===== config.mk =====
export PLATFORM = ihp-sg13g2
export DESIGN_NAME = gpr_file_flat
export DESIGN_NICKNAME = d
export VERILOG_FILES = /design/src/rtl/gpr_pkg.sv /design/src/rtl/gpr_file_if.sv /design/src/rtl/gpr_word.sv /design/src/rtl/gpr_file.sv /design/src/flat_wrapper.sv
export SDC_FILE = /design/constraint.sdc
export NUM_CORES = 2
export LEC_CHECK = 0
export ABC_AREA = 0
export BUFFER_PORTS_ARGS = -buffer_cell sg13g2_buf_2
export CORE_MARGIN = 20
export CORE_UTILIZATION = 45
export CTS_CLUSTER_DIAMETER = 200
export DETAILED_ROUTE_END_ITERATION = 6
export PLACE_DENSITY_LB_ADDON = 0.25
export SLEW_MARGIN = 10
export SYNTH_ARGS = -nofsm -noshare
export SYNTH_HDL_FRONTEND = slang
export SYNTH_HIERARCHICAL = 1
export SYNTH_SLANG_ARGS = --single-unit

===== constraint.sdc =====
create_clock -name clk -period 1.28 [get_ports clk]
set_input_delay 0.064 -clock clk [delete_from_list [all_inputs] [get_ports clk]]
set_output_delay 0.064 -clock clk [all_outputs]
set_load 0.03 [all_outputs]

===== src/rtl/gpr_pkg.sv =====
// Shared constants and word type for the general-purpose register file.
package gpr_pkg;
  localparam int GPR_N    = 32;
  localparam int GPR_NREG = 32;

  typedef logic [GPR_N-1:0] gpr_word_t;
endpackage


===== src/rtl/gpr_file_if.sv =====
// Register-file port bundle. The address is shared by the read and write-back stages.
interface gpr_file_if
  import gpr_pkg::*;
#(
  parameter int N    = GPR_N,
  parameter int Nreg = GPR_NREG
);
  localparam int K = $clog2(Nreg);

  // No handshake: wren qualifies a write for exactly the edge it is sampled on,
  // and q is a combinational function of address and current contents.
  logic         wren;
  logic [K-1:0] address;
  logic [N-1:0] d;
  logic [N-1:0] q;

  modport master (output wren, output address, output d, input q);
  modport slave  (input wren, input address, input d, output q);
endinterface


===== src/rtl/gpr_word.sv =====
// One N-bit register with synchronous active-high reset and write enable.
module gpr_word #(
  parameter int N = 32
) (
  input  logic         clk,
  input  logic         rst,
  input  logic         en,
  input  logic [N-1:0] d,
  output logic [N-1:0] q
);
  always_ff @(posedge clk) begin
    if (rst) begin
      q <= '0;
    end else if (en) begin
      q <= d;
    end
  end
endmodule


===== src/rtl/gpr_file.sv =====
// Register file: Nreg x N words, combinational read, synchronous write.
// Define GPR_R0_ZERO_EN to hardwire register 0 to zero (no storage allocated).
module gpr_file
  import gpr_pkg::*;
#(
  parameter int N    = GPR_N,
  parameter int Nreg = GPR_NREG
) (
  input logic        clk,
  input logic        rst,
  gpr_file_if.slave  bus
);
  localparam int K = $clog2(Nreg);

  logic [N-1:0] regs [Nreg];

  for (genvar i = 0; i < Nreg; i++) begin : g_reg
`ifdef GPR_R0_ZERO_EN
    if (i == 0) begin : g_zero
      assign regs[i] = '0;
    end else begin : g_word
      gpr_word #(.N(N)) u_word (
        .clk (clk),
        .rst (rst),
        .en  (bus.wren && (bus.address == K'(i))),
        .d   (bus.d),
        .q   (regs[i])
      );
    end
`else
    gpr_word #(.N(N)) u_word (
      .clk (clk),
      .rst (rst),
      .en  (bus.wren && (bus.address == K'(i))),
      .d   (bus.d),
      .q   (regs[i])
    );
`endif
  end

  // Addresses with no matching register (non-power-of-two Nreg) fall through to 0.
  always_comb begin
    bus.q = '0;
    for (int i = 0; i < Nreg; i++) begin
      if (bus.address == K'(i)) begin
        bus.q = regs[i];
      end
    end
  end
endmodule


===== src/flat_wrapper.sv =====
// flat-port wrapper written by rule: the top's interface ports become plain ports
module gpr_file_flat import gpr_pkg::*;
#(
  parameter int N    = GPR_N,
  parameter int Nreg = GPR_NREG
)
  (clk, rst, bus_wren, bus_address, bus_d, bus_q);
  gpr_file_if #(.N(N), .Nreg(Nreg)) bus_i ();
  input logic clk;
  input logic rst;
  input wire logic [$bits(bus_i.wren)-1:0] bus_wren;
  input wire logic [$bits(bus_i.address)-1:0] bus_address;
  input wire logic [$bits(bus_i.d)-1:0] bus_d;
  output wire logic [$bits(bus_i.q)-1:0] bus_q;
  assign bus_i.wren = bus_wren;
  assign bus_i.address = bus_address;
  assign bus_i.d = bus_d;
  assign bus_q = bus_i.q;
  gpr_file #(.N(N), .Nreg(Nreg)) u_core (.clk(clk), .rst(rst), .bus(bus_i));
endmodule

==> impl_metrics.csv <==
group,metric,value,unit
floorplanning,num_tap_cells,0,
global_routing,grt_pass1_wl,403400,µm
placed_design,placed_cell_area,118400,µm²
route,routed_wl,285500,µm
power_and_ir_drop,power,77.99,mW
worst_setup_path,reg2reg_to,"u_core/g_reg[30].u_word/q[19]$_SDFFE_PP0P_",
synthesis,syn_area,103600,µm²
global_routing,grt_max_degree,17,
worst_setup_path,path_max_fanout,2,
floorplanning,die_y,519.8,µm
clock_network,clkSinkCount,1024,
placed_design,dp_hpwl,219500,µm
layout,largest_reg_flops,1024,
worst_setup_path,path_class,"reg -> out",
layout,final_area,129800,µm²
worst_setup_path,path_delay_family,"simple AND/OR/NAND/NOR gates",
synthesis,synth_area_per_cell,18.62,µm²
worst_setup_path,critPathBufInv,1,
sta,post-route-period-util,140.1,%
clock_network,root_buffer,"buf_16",
worst_setup_path,crit_arrival,1.73,ns
route,firstDrtPassIters,5,
synthesis,synthTopCellsByArea,"dfrbpq_1 (48%), a21oi_2 (13%), nand2b_1 (9.1%)",
worst_setup_path,r2r_slack,0.69,ns
synthesis,synth.distinct_cells,38,
floorplanning,die_width,519.8,µm
clock_network,htreeDepth,5,
clock_network,insertion_delay,0.41,ns
outcome,status,"finished, violations left",
route,drtAntennaViolNets,0,
worst_setup_path,worstSetupEndpointType,"output port",
power_and_ir_drop,powerDensity,600.7,nW/µm²
sta,tightest_slew,0.3215,ns
sta,skew,0,ns
global_routing,grt.overflow.total,0,
synthesis,synth.largest_area_cell,"dfrbpq_1",
min_path,hold_class,"in -> reg",
worst_setup_path,slowest_stage,"or4_1",
floorplanning,dieArea,270200,µm²
worst_setup_path,cp_cell_sequence,"mux2_1 > nand4_1 > and4_2 > nand4_1 > or4_1 > buf_8",
sta,rsz0062_at_grt,"yes",
sta,hold_viol,0,
worst_setup_path,critPathLaunch,"u_core/g_reg[30].u_word/q[19]$_SDFFE_PP0P_",
worst_setup_path,r2r_cells,4,
route,drt-vias-per-instance,6.139,
worst_setup_path,crit_end,"bus_q[19]",
synthesis,synthMostInstantiatedCell,"nand2_1",
route,vias,47290,
synthesis,ys_seq_area_share,48.42,%
worst_setup_path,cp_common_cell,"nand4_1",
layout,drive_gt1_share,26.67,%
power_and_ir_drop,peakVddDrop,34.39,mV
power_and_ir_drop,p_leak,7258,nW
layout,largestRegisters,"u_core/g.u_word/q (1024)",
floorplanning,initial_core_util,45.37,%
worst_setup_path,timing.rr.start,"u_core/g_reg[30].u_word/q[19]$_SDFFE_PP0P_",
synthesis,ys_seq_elements,1024,
global_routing,antenna_found_initial,4,
floorplanning,core_area,228400,µm²
sta,slew_viol_final,0,
worst_setup_path,critPathMaxStageDelay,0.34,ns
route,wl_per_cell,37.07,µm
synthesis,synthTopCellsByCount,"nand2_1 (1064), nand2b_1 (1034), dfrbpq_1 (1024)",
worst_setup_path,setup.worst_path.start_class,"flip-flop",
floorplanning,rows,126,
sta,worst_slack,-0.5138,ns
layout,fin_util,56.85,%
route,drc,0,
placed_design,portBuffers,71,
synthesis,yosysWarnings,36,
placed_design,preCtsSetupSlack,-0.5949,ns
global_routing,track_usage,13.27,%
clock_network,clockBufferDepth,4,
sta,period_minus_slack,1.794,ns
placed_design,place.gp.congestion,0.4997,
sta,drv_fanout,1,
layout,top_register,"u_core/g.u_word/q",
clock_network,clk_transition_reported_paths,0.02,ns
layout,synthToLayoutAreaGrowth,25.31,%
sta,achievable-frequency,0.5575,GHz
worst_setup_path,cp.depth,6,
outcome,violations,"fanout limit, setup timing",
route,drt_first_iter_violations,3137,
clock_network,tritoncts,"built",
synthesis,synth_top_area_share,48.42,%
floorplanning,io_pins,72,
clock_network,cts_made_buffers,177,
flow_run,drv_cap,0,
sta,slew_headroom,87.18,%
layout,num-nets-final,7743,
synthesis,syn-instance-count,5565,
worst_setup_path,crit_required,1.22,ns
sta,worst_hold_slack,0.1520,ns
global_routing,grt_pass1_vias,47680,
sta,setup_viol,36,
synthesis,synth_flop_cell,"dfrbpq_1",
area by class of cell:
cell class,count,area [µm²]
sequential,1024,50210
antenna,1,5.443
multi-input combinational,3987,40960
tie,1024,7432
clock buffer,177,8029
fill,11890,98550
timing repair buffer,1464,23060
inverter,25,139.7
worst reg2reg max path: stages, from the launching register on:
cell,delay [ns]
dfrbpq_2,0.19
buf_1,0.07
buf_1,0.07
nand2b_1,0.07
a21oi_2,0.07
cells in the final DEF, fill, tap and decap left out, types with 6 or more instances in the layout:
cell type | Yosys | layout
a21oi_1 | 139 | 134
a21oi_2 | 896 | 901
a22oi_1 | 437 | 437
and2_1 | 11 | 9
and3_1 | 16 | 16
and4_1 | 14 | 13
buf_1 | 1 | 543
buf_16 | 136 | 285
buf_2 | 113 | 257
buf_4 | 78 | 109
buf_8 | 169 | 414
dfrbpq_1 | 1024 | 998
dfrbpq_2 | 0 | 26
dlygate4sd3_1 | 0 | 33
inv_1 | 24 | 23
mux2_1 | 19 | 18
nand2_1 | 1064 | 1060
nand2b_1 | 1034 | 1033
nand3_1 | 28 | 28
nand3b_1 | 12 | 12
nand4_1 | 140 | 140
nor2_1 | 49 | 40
nor2_2 | 14 | 23
nor2b_1 | 8 | 7
nor3_1 | 29 | 22
nor3_2 | 3 | 10
nor4_2 | 1 | 6
o21ai_1 | 11 | 11
or4_1 | 32 | 30
tiehi | 32 | 1024
worst min path at each step:
stage          cells after the start  slack [ns]                                          to                                  startpoint
4_1_cts                            6        0.06  u_core/g_reg[10].u_word/q[27]$_SDFFE_PP0P_                              bus_address[2]
3_5_place_dp                       2        0.29    u_core/g_reg[4].u_word/q[1]$_SDFFE_PP0P_    u_core/g_reg[4].u_word/q[1]$_SDFFE_PP0P_
6_report                           6        0.15  u_core/g_reg[10].u_word/q[27]$_SDFFE_PP0P_                              bus_address[2]
3_3_place_gp                       2        0.29  u_core/g_reg[21].u_word/q[29]$_SDFFE_PP0P_  u_core/g_reg[21].u_word/q[29]$_SDFFE_PP0P_
2_1_floorplan                      2        0.17   u_core/g_reg[0].u_word/q[29]$_SDFFE_PP0P_                                   bus_d[29]
5_1_grt                            6        0.11  u_core/g_reg[10].u_word/q[27]$_SDFFE_PP0P_                              bus_address[2]
kinds of logic after synthesis:
logic type | count (synthesis) | share of synthesized area, %
buf+inv | 522 | 12.03
simple gates | 2477 | 20.44
other cells | 32 | 0.2242
compound gates | 1491 | 18.55
flops | 1024 | 48.42
mux | 19 | 0.3328
report_power, final:
part	internal [mW]	switching, mW	total [mW]
combinational	1.39	2.24	3.64
sequential	43.7	0.0827	43.7
clock	20.1	10.5	30.6
timing repair:
action | 4_1_cts | 5_1_grt
pin swaps | 150 | 75
setup endpoints to repair | 38 | 42
setup buffers | 86 | 16
resized for setup | 191 | 55
hold endpoints to repair | 475 | 0
hold buffers | 33 | 0
routing by layer:
metal,vias up,track usage [%],part of all wire (%),wire length (µm)
Metal1,23100,-,-,-
Metal2,22520,30.80,49,138700
Metal3,1635,22.37,46,131400
Metal4,30,0.6435,5.2,14740
Metal5,-,0.06943,0.23,666
per-stage QoR:
step / std cells / setup TNS [ns]
CTS: 7688 / -11.44
finish: 7702 / -9.232
global placement: 7391 / -319.75
floorplan: 6557 / 0
global route: 7702 / -13.39
detailed placement: 7394 / -334.89
Note: power is estimated with default switching activity, not from simulation.
